**config.mk**
```make
export PLATFORM = ihp-sg13g2
export DESIGN_NAME = dual_rail_receiver
export DESIGN_NICKNAME = d
export VERILOG_FILES = /design/src/rtl/dual_rail_receiver.sv
export SDC_FILE = /design/constraint.sdc
export NUM_CORES = 1
export LEC_CHECK = 0
export BUFFER_PORTS_ARGS = -buffer_cell sg13g2_buf_2
export CORE_UTILIZATION = 47
export DETAILED_ROUTE_END_ITERATION = 10
export PLACE_DENSITY = 0.67
export SLEW_MARGIN = 20
export SYNTH_ARGS = -nofsm -noshare
export SYNTH_HDL_FRONTEND = slang
export SYNTH_SLANG_ARGS = --single-unit
```
**constraint.sdc**
```tcl
create_clock -name clk -period 1.45 [get_ports clk]
set_input_delay 0.0725 -clock clk [delete_from_list [all_inputs] [get_ports clk]]
set_output_delay 0.0725 -clock clk [all_outputs]
set_load 0.02 [all_outputs]
```
**src/rtl/dual_rail_receiver.sv**
```systemverilog
`timescale 1ns/1ps
`default_nettype none
// ============================================================================
// Module      : dual_rail_receiver
// Description : Four-phase dual-rail RZ link receiver; assembles WIDTH-bit
//               MSB-first words, flags protocol violations and stalled frames.
// Revision    : 1.0 - initial release
// ============================================================================
module dual_rail_receiver #(
    parameter int WIDTH   = 8,
    parameter int TIMEOUT = 1024
) (
    input  logic             clk,
    input  logic             reset,
    input  logic             Bit0_In,
    input  logic             Bit1_In,
    output logic             ack,
    output logic [WIDTH-1:0] data_out,
    output logic             comp,
    output logic             busy,
    output logic             err
);

    localparam int c_CNT_W = $clog2(WIDTH + 1);
    localparam int c_TMR_W = (TIMEOUT > 1) ? $clog2(TIMEOUT + 1) : 1;
    localparam logic [c_CNT_W-1:0] c_LAST_BIT = c_CNT_W'(WIDTH - 1);
    localparam logic [c_TMR_W-1:0] c_TIMEOUT  = c_TMR_W'(TIMEOUT);
    localparam bit                 c_TMO_EN   = (TIMEOUT > 0);

    typedef enum logic [1:0] {
        WAIT_DATA = 2'd0,
        WAIT_NULL = 2'd1,
        ERROR     = 2'd2
    } state_t;

    state_t             r_state;
    logic               r_b0_meta, r_b0_sync;
    logic               r_b1_meta, r_b1_sync;
    logic [WIDTH-1:0]   r_shreg;
    logic [WIDTH-1:0]   r_data;
    logic [c_CNT_W-1:0] r_bit_cnt;
    logic [c_TMR_W-1:0] r_timer;
    logic               r_ack;
    logic               r_comp;
    logic               r_err;

    logic w_both;
    logic w_one;
    logic w_null;

    assign w_both = r_b0_sync & r_b1_sync;
    assign w_one  = r_b0_sync ^ r_b1_sync;
    assign w_null = ~(r_b0_sync | r_b1_sync);

    // Rails come from another clock domain: two flops each before any use.
    always_ff @(posedge clk or negedge reset) begin
        if (!reset) begin
            r_b0_meta <= 1'b0;
            r_b0_sync <= 1'b0;
            r_b1_meta <= 1'b0;
            r_b1_sync <= 1'b0;
        end else begin
            r_b0_meta <= Bit0_In;
            r_b0_sync <= r_b0_meta;
            r_b1_meta <= Bit1_In;
            r_b1_sync <= r_b1_meta;
        end
    end

    always_ff @(posedge clk or negedge reset) begin
        if (!reset) begin
            r_state   <= WAIT_DATA;
            r_shreg   <= '0;
            r_data    <= '0;
            r_bit_cnt <= '0;
            r_timer   <= '0;
            r_ack     <= 1'b0;
            r_comp    <= 1'b0;
            r_err     <= 1'b0;
        end else begin
            r_comp <= 1'b0;
            r_err  <= 1'b0;
            case (r_state)
                WAIT_DATA: begin
                    // A protocol violation outranks a timeout seen in the same cycle.
                    if (w_both) begin
                        r_state   <= ERROR;
                        r_err     <= 1'b1;
                        r_bit_cnt <= '0;
                        r_shreg   <= '0;
                        r_timer   <= '0;
                    end else if (w_one) begin
                        r_shreg <= {r_shreg[WIDTH-2:0], r_b1_sync};
                        r_ack   <= 1'b1;
                        r_timer <= '0;
                        r_state <= WAIT_NULL;
                    end else if (c_TMO_EN && (r_bit_cnt != '0)) begin
                        if (r_timer == c_TIMEOUT) begin
                            r_err     <= 1'b1;
                            r_bit_cnt <= '0;
                            r_shreg   <= '0;
                            r_timer   <= '0;
                        end else begin
                            r_timer <= r_timer + 1'b1;
                        end
                    end
                end
                WAIT_NULL: begin
                    if (w_both) begin
                        r_state   <= ERROR;
                        r_err     <= 1'b1;
                        r_ack     <= 1'b0;
                        r_bit_cnt <= '0;
                        r_shreg   <= '0;
                        r_timer   <= '0;
                    end else if (w_null) begin
                        r_ack   <= 1'b0;
                        r_state <= WAIT_DATA;
                        if (r_bit_cnt == c_LAST_BIT) begin
                            r_data    <= r_shreg;
                            r_comp    <= 1'b1;
                            r_bit_cnt <= '0;
                        end else begin
                            r_bit_cnt <= r_bit_cnt + 1'b1;
                        end
                    end
                end
                ERROR: begin
                    r_ack <= 1'b0;
                    if (w_null) begin
                        r_state <= WAIT_DATA;
                    end
                end
                default: begin
                    r_state <= WAIT_DATA;
                end
            endcase
        end
    end

    assign ack      = r_ack;
    assign data_out = r_data;
    assign comp     = r_comp;
    assign err      = r_err;
    assign busy     = (r_bit_cnt != '0);

endmodule
`default_nettype wire

```
# --- Word-level counts from Yosys, hierarchy flattened ---
# Cells that the tools add are included.
word_totals:
  regBits: 40
  in_bits: 4
classes:
  addsub: 2
  n_eq_ne: 14
  n_mux: 40
  bitwise: 5
  reduce_logical: 9
ops:
  columns: ["operator", "n"]
  rows:
  - ["$mux 11", 5]
  - ["$mux 8", 5]
  - ["$mux 4", 7]
  - ["$pmux 11 s2", 1]
  - ["$pmux 8 s2", 1]
  - ["$ne 3x3->1 const B", 5]
  - ["$mux 1", 13]
  - ["$reduce_and 4->1", 3]
  - ["$add 11x1->11 const B", 1]
  - ["$eq 11x11->1 const B", 1]
  - ["$mux 2", 4]
  - ["$ne 4x4->1 const B", 2]
  - ["$pmux 4 s2", 1]
  - ["$ne 2x2->1 const B", 3]
  - ["$pmux 2 s3", 1]
  - ["$reduce_and 5->1", 1]
  - ["$add 4x1->4 const B", 1]
  - ["$eq 4x3->1 const B", 1]
  - ["$reduce_bool 4->1", 1]
  - ["$pmux 1 s3", 1]
  - ["$reduce_and 3->1", 1]
  - ["$reduce_bool 3->1", 1]
  - ["$eq 2x1->1 const B", 1]
  - ["$eq 2x2->1 const B", 1]
  - ["7 further kinds", 8]

# --- Logic depth before layout (Yosys ltp) ---
# Gate-level depths: netlist of run 1.
logic_depth:
  ltp_word: 6
  mapped_depth: 7
  ltp_nobuf: 6

# --- Worst setup path before layout of run 1 ---
# OpenSTA, ideal clock, no wires.
synth_timing:
  kind: "reg2reg"
  from: "reg r_bit_cnt[1]"
  to: "reg r_timer[8]"
  setup_ns: 0.127
  arrival_ns: 0.907
  required_time_ns: 1.323
  path_slack_ns: 0.416
  stages_incl_launch_ff: 7
  path_buffers: 1
  period_less_slack_ns: 1.034
  path_cell_list: "dfrbpq_1 nor4_2 inv_1 o21ai_1 buf_1 o21ai_1 o21ai_1"
synth_between:
  elab_chain_cells: 3
synth_lines:
  columns: ["item", "line_no", "text"]
  rows:
  - ["from (decl)", "41", "logic [c_CNT_W-1:0] r_bit_cnt;"]
  - ["from (signal assigned)", "124", "r_bit_cnt <= r_bit_cnt + 1'b1;"]
  - ["$reduce_bool 4->1", null, null]
  - ["named net busy", "20", "output logic busy,"]
  - ["$ne 4x4->1 (no line)", null, null]
  - ["$reduce_and 3->1 (no line)", null, null]
  - ["to (signal assigned)", "104", "r_timer <= r_timer + 1'b1;"]
  - ["to (decl)", "42", "logic [c_TMR_W-1:0] r_timer;"]
# The timed path passes the listed nets, and every way through them passes these cells.
# A chain may end at the register's enable or synchronous reset.

# --- Final worst setup path of run 1 ---
layout_timing:
  from: "reg r_b1_sync"
  to: "reg r_data[7], in the netlist data_out[7]"
layout_between:
  elab_chain_cells: 3
layout_lines:
  columns: ["item", "line_no", "text"]
  rows:
  - ["from (decl)", "38", "logic r_b1_meta, r_b1_sync;"]
  - ["from (signal assigned)", "66", "r_b1_sync <= r_b1_meta;"]
  - ["$or 1x1->1 / $and 1x1->1 (equally long branches)", "53, 51", null]
  - ["$not 1->1 (no line)", null, null]
  - ["$reduce_and 4->1 (no line) (*)", null, null]
  - ["to (signal assigned)", "120", "r_data <= r_shreg;"]
  - ["to (decl)", "40", "logic [WIDTH-1:0] r_data;"]
# Every way passes the cells marked *; elsewhere a longest branch is shown, timed or not.

==> impl_metrics.py, run 1 <==
metrics = {
    "outcome": {
        "status": "complete, no violations",
    },
    "floorplanning": {
        "fp.dieH_um": 122,
        "start_util": 0.493,
        "dieArea_mm2": 0.0148,
        "die_x_um": 122,
        "n_tap_cell": 0,
        "core_mm2": 0.00715,
        "rows": 22,
        "io_pins": 16,
    },
    "worst_hold_path": {
        "hp-class": "input port to asynchronous set/reset pin",
    },
    "placement": {
        "dp_hpwl_mm": 3.97,
        "dp_cells": 215,
        "port_buffers": 15,
        "place.gp.congestion": 0.460,
    },
    "detailed_routing": {
        "vias": 1439,
        "drc": 0,
        "drt_iter0_markers": 120,
        "drtPass1Iterations": 4,
        "wire_per_inst_um": 23.3,
        "vias_per_cell": 6.37,
        "ant_nets": 0,
        "drt-total-wl_mm": 5.27,
    },
    "yosys": {
        "ys.flop_type": "dfrbpq_1",
        "synth.distinct_cells": 29,
        "synth_cells": 194,
        "synth_area_leaders": "dfrbpq_1 56%, o21ai_1 7.2%, a21oi_1 4.4%",
        "yosys_warnings": 1,
        "syn_avg_cell_area_um2": 18.2,
        "yosysMostFrequentCell": "dfrbpq_1",
        "seq_area_frac_synth": 0.556,
        "synth_common_cells": "40 x dfrbpq_1, 28 x o21ai_1, 21 x nand2_1",
        "synth_seq_cells": 40,
        "synth_area_mm2": 0.00352,
        "synth_top_area_frac": 0.556,
        "synth_top_area_cell": "dfrbpq_1",
        "synthesis.nets": 198,
    },
    "clock_network": {
        "clockRootBuffer": "buf_4",
        "cts-resized-gates": 0,
        "clk_path_buf_depth": 2,
        "postCtsSetupBuffers": 0,
        "htreeDepth": 3,
        "worstSkewPairLatency_ns": 0.23,
        "numCtsBuffers": 9,
        "clkTransAtPathRegs_ns": 0.04,
        "cts_num_sinks": 40,
        "cts_tree": "done",
    },
    "power": {
        "power_density_mw_per_mm2": 647,
        "ir_worst_vdd_mv": 4.48,
        "p_total_w": 0.00245,
        "leakagePower_nw": 230,
    },
    "critical_path": {
        "ff2ff_setup_slack_ns": 0.16,
        "cpPeakStageDelay_ns": 0.27,
        "cp_max_fo": 8,
        "crit_type": "flip-flop to flip-flop",
        "r2r_start": "r_b1_sync",
        "crit_chain": "nor2_2, nand4_1, nor3_1, buf_1, mux2_1",
        "setup.worst_path.start_class": "flip-flop",
        "end_kind": "flip-flop",
        "required_ns": 1.55,
        "rr_worst_depth": 5,
        "arrival_ns": 1.39,
        "r2r-end": "data_out[7]",
        "slowest_stage": "dfrbpq_1",
        "startpoint": "r_b1_sync",
    },
    "final_layout": {
        "fin_util": 0.529,
        "multiInputGateArea_mm2": 0.00135,
        "n_antenna_cell": 0,
        "area_growth_pct": 7.31,
        "fin_cells": 226,
        "finalNetCount": 232,
        "drive_above_1_share": 0.150,
        "ff_latch_area_mm2": 0.00196,
        "fill_cells": 385,
    },
    "global_route": {
        "grt_pass1_vias": 1471,
        "grt_pass1_wl_mm": 8.78,
        "antenna_found_initial": 0,
        "track_usage": 0.0558,
        "grt-busiest-layer": "Metal2",
        "use_metal3": 0.0885,
        "grt_use_metal2": 0.141,
        "grt_max_degree": 9,
        "globalRouteOverflowTotal": 0,
        "use_metal4": 0,
    },
    "sta": {
        "finalHoldViolCount": 0,
        "setup_tns_ns": 0,
        "drv_slew": 0,
        "setup_violations": 0,
        "rsz0062_at_grt": "no",
        "skew_ns": 0.00479,
        "slew_headroom": 0.883,
        "layout_min_cycle_time_ns": 1.29,
        "fin_crit_sh": 0.887,
        "drv_fanout": 0,
        "clock.fmax_mhz": 777,
        "worstMarginPinSlew_ns": 0.293,
    },
    "run": {
        "max_cap_violations": 0,
    },
}
==> critical path: cells and delay by family, from the launching register on <==
family | cells | cell delay, ns
buf+inv | 1 | 0.23
flops | 1 | 0.27
simple gates | 3 | 0.46
mux | 1 | 0.21
==> flip-flops by register name, indices dropped and copies added (netlist names) <==
register   cells
r_b0_sync      1
r_timer       11
r_shreg        8
r_state        2
r_b0_meta      1
ack            1
data_out       8
err            1
comp           1
r_b1_meta      1
r_bit_cnt      4
r_b1_sync      1
==> per-stage QoR <==
stage               instance area, um^2  setup WS [ns]  hold WS, ns
global route                       3780         0.0412       0.0812
floorplan                          3520          0.416        0.105
CTS                                3780          0.172       0.0865
finish                             3780          0.163       0.0880
global placement                   3620          0.250        0.164
detailed placement                 3620          0.185        0.163
==> logic make-up (layout without fill, tap and decap cells) <==
kind of cell	Yosys count	count (layout)	synth area share
compound gates	53	53	0.146
simple gates	70	70	0.188
buf+inv	21	53	0.0608
flops	40	40	0.556
xor+xnor	2	2	0.00824
mux	8	8	0.0412
==> final cells by class <==
class | instances | share of cell area
sequential | 40 | 0.518
multi-input combinational | 133 | 0.357
timing repair buffer | 31 | 0.0715
inverter | 13 | 0.0187
clock buffer | 9 | 0.0345
==> where the power goes <==
part / switching (W) / internal (W)
sequential: 0.0000711 / 0.00161
clock: 0.000227 / 0.000227
combinational: 0.000193 / 0.000118
total: 0.000491 / 0.00196
==> worst max-delay path by stage <==
stage | endpoint | slack [ns] | cells after the start
after floorplan | r_timer[8] | 0.42 | 6
after global placement | data_out[3] | 0.25 | 5
after detailed placement | data_out[7] | 0.19 | 5
after CTS | data_out[7] | 0.17 | 5
after global routing | data_out[7] | 0.04 | 5
final | data_out[7] | 0.16 | 5
==> layout by cell type, fill, tap and decap left out, drive strengths merged <==
cell	synthesis	layout
a21o	4	4
a21oi	17	17
a221oi	3	3
a22oi	1	1
and2	7	7
and3	2	2
buf	8	38
dfrbpq	40	40
dlygate4sd3	0	2
inv	13	13
mux2	8	8
nand2	22	22
nand2b	3	3
nand3	6	6
nand3b	1	1
nand4	1	1
nor2	14	14
nor2b	4	4
nor3	1	1
nor4	6	6
o21ai	28	28
or2	3	3
xor2	2	2
==> per-layer routing <==
layer	wire length (um)	vias to the layer above
Metal1	-	768
Metal2	2680	643
Metal3	2450	28
Metal4	135	0
Metal5	0	-
==> repair_timing <==
action,in CTS,in global routing
hold endpoints to repair,2,0
setup endpoints to repair,0,0
hold buffers,2,0
(Power assumes the default switching activity.)
==> run 2, diff against run 1 <==
Clock period 1.45 ns to 1.3 ns, I/O delays scaled along.
==> run 2 against run 1 <==
  * First-iteration DRC count grew 5.8%
  * Setup slack lost 0.018 ns
  * Global-route usage fell by 0.15 points
  * Non-clock buffer count increased by 2
  * Clock power is 13% higher
  * Critical path type unchanged
  * Largest cell class unchanged
==> impl_metrics.py, run 2 (synthesis results as in run 1) <==
metrics = {
    "outcome": {
        "status": "complete, no violations",
    },
    "critical_path": {
        "startpoint": "r_b1_sync",
        "r2r_start": "r_b1_sync",
        "ff2ff_setup_slack_ns": 0.14,
        "endpoint": "r_timer[1]",
        "rr_worst_depth": 7,
        "r2r-end": "r_timer[1]",
        "required_ns": 1.40,
        "arrival_ns": 1.26,
        "end_kind": "flip-flop",
        "crit_type": "flip-flop to flip-flop",
        "setup.worst_path.start_class": "flip-flop",
        "cp_max_fo": 6,
    },
    "power": {
        "internal_power_w": 0.00219,
        "power_density_mw_per_mm2": 720,
        "combPwrFrac": 0.130,
        "ir_worst_vdd_mv": 6.51,
        "power.share.switching": 0.203,
        "clkPwrFrac": 0.187,
        "power_switching_w": 0.000558,
        "pwr-share-seq": 0.683,
        "leakagePower_nw": 225,
    },
    "global_route": {
        "track_usage": 0.0542,
        "antenna_found_initial": 0,
        "globalRouteOverflowTotal": 0,
        "grt_pass1_vias": 1419,
        "grt_pass1_wl_mm": 8.73,
        "grt_max_degree": 9,
    },
    "final_layout": {
        "area_growth_pct": 8.29,
        "n_antenna_cell": 0,
        "finalNetCount": 234,
        "final_cell_mix": "40 x dfrbpq_1, 28 x o21ai_1, 22 x buf_2",
        "drive_above_1_share": 0.189,
        "fill_cells": 398,
        "largest_register_ffs": 11,
        "top_register": "r_timer",
        "layout_commonest_cell": "dfrbpq_1",
    },
    "floorplanning": {
        "fp.dieH_um": 122,
        "dieArea_mm2": 0.0148,
        "core_mm2": 0.00715,
        "rows": 22,
        "start_util": 0.493,
        "io_pins": 16,
        "die_x_um": 122,
        "n_tap_cell": 0,
    },
    "clock_network": {
        "htreeDepth": 3,
        "clockRootBuffer": "buf_4",
        "cts_num_sinks": 40,
        "cts_tree": "done",
        "clkTransAtPathRegs_ns": 0.04,
        "numCtsBuffers": 9,
        "worstSkewPairLatency_ns": 0.23,
        "clk_path_buf_depth": 2,
    },
    "detailed_routing": {
        "ant_nets": 0,
        "drtPass1Iterations": 4,
        "drc": 0,
        "vias_per_cell": 6.29,
        "vias": 1434,
        "wire_per_inst_um": 23.2,
        "drt_iter0_markers": 127,
        "drt-total-wl_mm": 5.29,
    },
    "sta": {
        "drv_slew": 0,
        "layout_min_cycle_time_ns": 1.16,
        "finalWorstSetupSlack_ns": 0.145,
        "clock.fmax_mhz": 866,
        "skew_ns": 0.00509,
        "setup_violations": 0,
        "drv_fanout": 0,
        "slew_headroom": 0.909,
        "fin_crit_sh": 0.888,
        "finalHoldViolCount": 0,
        "worstMarginPinSlew_ns": 0.228,
        "setup_tns_ns": 0,
        "rsz0062_at_grt": "no",
    },
    "placement": {
        "place.gp.congestion": 0.455,
        "port_buffers": 15,
        "pre_cts_slack_ns": 0.0647,
        "dp_hpwl_mm": 3.97,
    },
    "worst_hold_path": {
        "hp-class": "input port to asynchronous set/reset pin",
    },
    "run": {
        "max_cap_violations": 0,
    },
}
run 2: changes by cell type in the layout (fill, tap and decap cells not counted):
cell	change
buf_1	-5
buf_2	+7
nand2_1	-1
nand2_2	+1
nor2_1	-1
nor2_2	+1
run 2: worst min-delay path by stage:
stage             from    endpoint  cells after the start
3_5_place_dp   Bit1_In   r_b1_meta                      1
4_1_cts          reset  r_timer[3]                      1
6_report         reset  r_timer[3]                      1
5_1_grt          reset  r_timer[8]                      1
2_1_floorplan  Bit0_In   r_b0_meta                      0
3_3_place_gp   Bit1_In   r_b1_meta                      1
run 2: worst max-delay path, cell delays in order (launching register included):
cell and delay, ns:
dfrbpq_1 0.23, buf_1 0.13, nor4_2 0.22, a221oi_1 0.16, buf_2 0.12, o21ai_1 0.05
nand2_1 0.08, o21ai_1 0.04
run 2: through the flow:
stage	cell area (um^2)	total power (W)	hold WS, ns	utilization	instances
2_1_floorplan	3520	0.00213	0.0972	-	194
3_3_place_gp	3630	0.00223	0.156	0.508	216
3_5_place_dp	3630	0.00224	0.156	0.508	216
4_1_cts	3790	0.00276	0.0771	0.531	227
5_1_grt	3820	0.00287	0.0625	0.534	228
6_report	3820	0.00275	0.0792	0.534	228
run 2: repair_timing:
action / 4_1_cts / 5_1_grt
endpoints found under the setup margin: 0 / 18
setup buffers: 0 / 1
hold buffers: 2 / 0
endpoints found under the hold margin: 2 / 0
resized for setup: 0 / 5
run 2: area by class of cell:
class / instances / area [um^2] / share of cell area
clock buffer: 9 / 131 / 0.0342
inverter: 13 / 70.8 / 0.0185
multi-input combinational: 133 / 1360 / 0.356
sequential: 40 / 1960 / 0.514
timing repair buffer: 33 / 298 / 0.0780
run 2: power groups by stage:
stage | logic, W | registers [W] | clock network, W
after CTS | 0.000350 | 0.00188 | 0.000536
after detailed placement | 0.000343 | 0.00190 | 0
after global routing | 0.000402 | 0.00189 | 0.000584
final | 0.000356 | 0.00188 | 0.000514
after floorplan | 0.000247 | 0.00188 | 0
after global placement | 0.000336 | 0.00189 | 0
run 2: routing by layer:
layer   global-route usage  wire, um  vias up
Metal5                   0         0        -
Metal3              0.0830      2430       23
Metal2               0.141      2770      641
Metal1                   -         -      770
Metal4                   0        89        0
==> run 3, diff against run 2 <==
Settings changed: CORE_UTILIZATION 47 to 38, PLACE_DENSITY 0.67 to default.
==> run 3 against run 2 <==
  * Sequential power about the same
  * Largest cell class unchanged
  * Die area rose by 17%
  * Utilization down 11 points
  * Register-to-register slack barely moved
  * Fmax shrank 0.18%
==> impl_metrics.py, run 3 (synthesis results as in run 1) <==
metrics = {
    "outcome": {
        "status": "complete, no violations",
    },
    "detailed_routing": {
        "drt_iter0_markers": 47,
        "vias": 1441,
        "route.metal3.wl_mm": 2.28,
        "wire_per_inst_um": 21.5,
        "drtPass1Iterations": 4,
        "drt-total-wl_mm": 5.08,
        "drt-metal2-wl_mm": 2.70,
        "ant_nets": 0,
        "drc": 0,
        "wl_metal4_um": 95,
        "vias_per_cell": 6.11,
    },
    "clock_network": {
        "cts_num_sinks": 40,
        "htreeDepth": 3,
        "numCtsBuffers": 9,
        "clkTransAtPathRegs_ns": 0.04,
        "clockRootBuffer": "buf_4",
        "worstSkewPairLatency_ns": 0.23,
        "clk_path_buf_depth": 2,
        "cts_tree": "done",
    },
    "sta": {
        "drv_fanout": 0,
        "setup_violations": 0,
        "layout_min_cycle_time_ns": 1.16,
        "fin_crit_sh": 0.890,
        "skew_ns": 0.00827,
        "worstMarginPinSlew_ns": 0.230,
        "finalWorstSetupSlack_ns": 0.143,
        "rsz0062_at_grt": "no",
        "clock.fmax_mhz": 864,
        "drv_slew": 0,
        "slew_headroom": 0.908,
        "setup_tns_ns": 0,
        "holdWs_ns": 0.0628,
        "finalHoldViolCount": 0,
    },
    "floorplanning": {
        "fp.dieH_um": 131,
        "core_mm2": 0.00907,
        "start_util": 0.388,
        "rows": 25,
        "dieArea_mm2": 0.0172,
        "io_pins": 16,
        "n_tap_cell": 0,
        "die_x_um": 131,
    },
    "worst_hold_path": {
        "hp-class": "input port to asynchronous set/reset pin",
    },
    "placement": {
        "dp_hpwl_mm": 3.71,
        "pre_cts_slack_ns": 0.0110,
        "port_buffers": 15,
        "place.gp.congestion": 0.451,
    },
    "final_layout": {
        "fin_util": 0.428,
        "finalNetCount": 242,
        "layout_commonest_cell": "dfrbpq_1",
        "fill_cells": 559,
        "n_antenna_cell": 0,
        "drive_above_1_share": 0.169,
        "final_cell_mix": "40 x dfrbpq_1, 28 x o21ai_1, 21 x nand2_1",
        "largest_register_ffs": 11,
        "top_register": "r_timer",
        "area_growth_pct": 10.3,
    },
    "global_route": {
        "grt_pass1_wl_mm": 8.42,
        "track_usage": 0.0445,
        "globalRouteOverflowTotal": 0,
        "grt_max_degree": 9,
        "antenna_found_initial": 0,
        "grt_pass1_vias": 1470,
    },
    "critical_path": {
        "required_ns": 1.40,
        "setup.worst_path.start_class": "flip-flop",
        "cp_max_fo": 7,
        "crit_type": "flip-flop to flip-flop",
        "end_kind": "flip-flop",
        "arrival_ns": 1.26,
    },
    "power": {
        "ir_worst_vdd_mv": 4.05,
        "power_density_mw_per_mm2": 709,
        "leakagePower_nw": 339,
    },
    "run": {
        "max_cap_violations": 0,
    },
}
[run 3: cell types whose count changed in the layout (fill, tap and decap cells not counted)]
cell	before	now
nand2_1	20	21
buf_8	0	1
buf_4	9	10
buf_2	22	18
nand2_2	2	1
buf_1	9	19
[run 3: path summary, 6_finish.rpt]
path	from	end	slack, ns	cells past startpoint
worst min-delay path	reset	data_out[3]	0.06	1
worst max register to register	r_b1_sync	r_timer[4]	0.14	6
worst max-delay path	r_b1_sync	r_timer[4]	0.14	6
worst min register to register	r_b0_meta	r_b0_sync	0.19	0
min in group clk	r_b0_meta	r_b0_sync	0.19	0
max in group asynchronous	reset	r_b1_sync	0.80	3
[run 3: power breakdown]
part	internal (W)	switching [W]	total, W
Sequential	0.00180	0.0000706	0.00187
Combinational	0.000145	0.000226	0.000371
Clock	0.000253	0.000264	0.000518
[run 3: cell type report]
cell class,count,area (um^2),area share
flip-flops and latches,40,1960,0.504
clock buffers,9,131,0.0336
multi-input cells,133,1350,0.348
repair buffers,41,372,0.0957
inverters,13,70.8,0.0182
[run 3: timing repair]
item | 4_1_cts | 5_1_grt
setup endpoints to repair | 0 | 9
hold buffers | 2 | 0
setup buffers | 0 | 3
endpoints found under the hold margin | 2 | 0
gates resized for setup | 0 | 2
[run 3: metrics by stage]
stage	instance area (um^2)	total power, W	std cells
2_1_floorplan	3520	0.00213	194
4_1_cts	3860	0.00277	233
3_5_place_dp	3690	0.00224	222
5_1_grt	3890	0.00289	236
6_report	3890	0.00276	236
3_3_place_gp	3690	0.00224	222
[run 3: critical path, stage by stage, from the launching register on]
cell and delay (ns):
dfrbpq_1 0.19, buf_1 0.15, nor4_2 0.23, nand2_1 0.18, nor2_2 0.12, nand2_1 0.07
o21ai_1 0.08
[run 3: metal layers]
metal,track usage,vias up,part of all wire
Metal1,-,787,-
Metal2,0.110,642,0.53
Metal3,0.0728,12,0.45
Metal4,0,0,0.019
Metal5,0,-,0
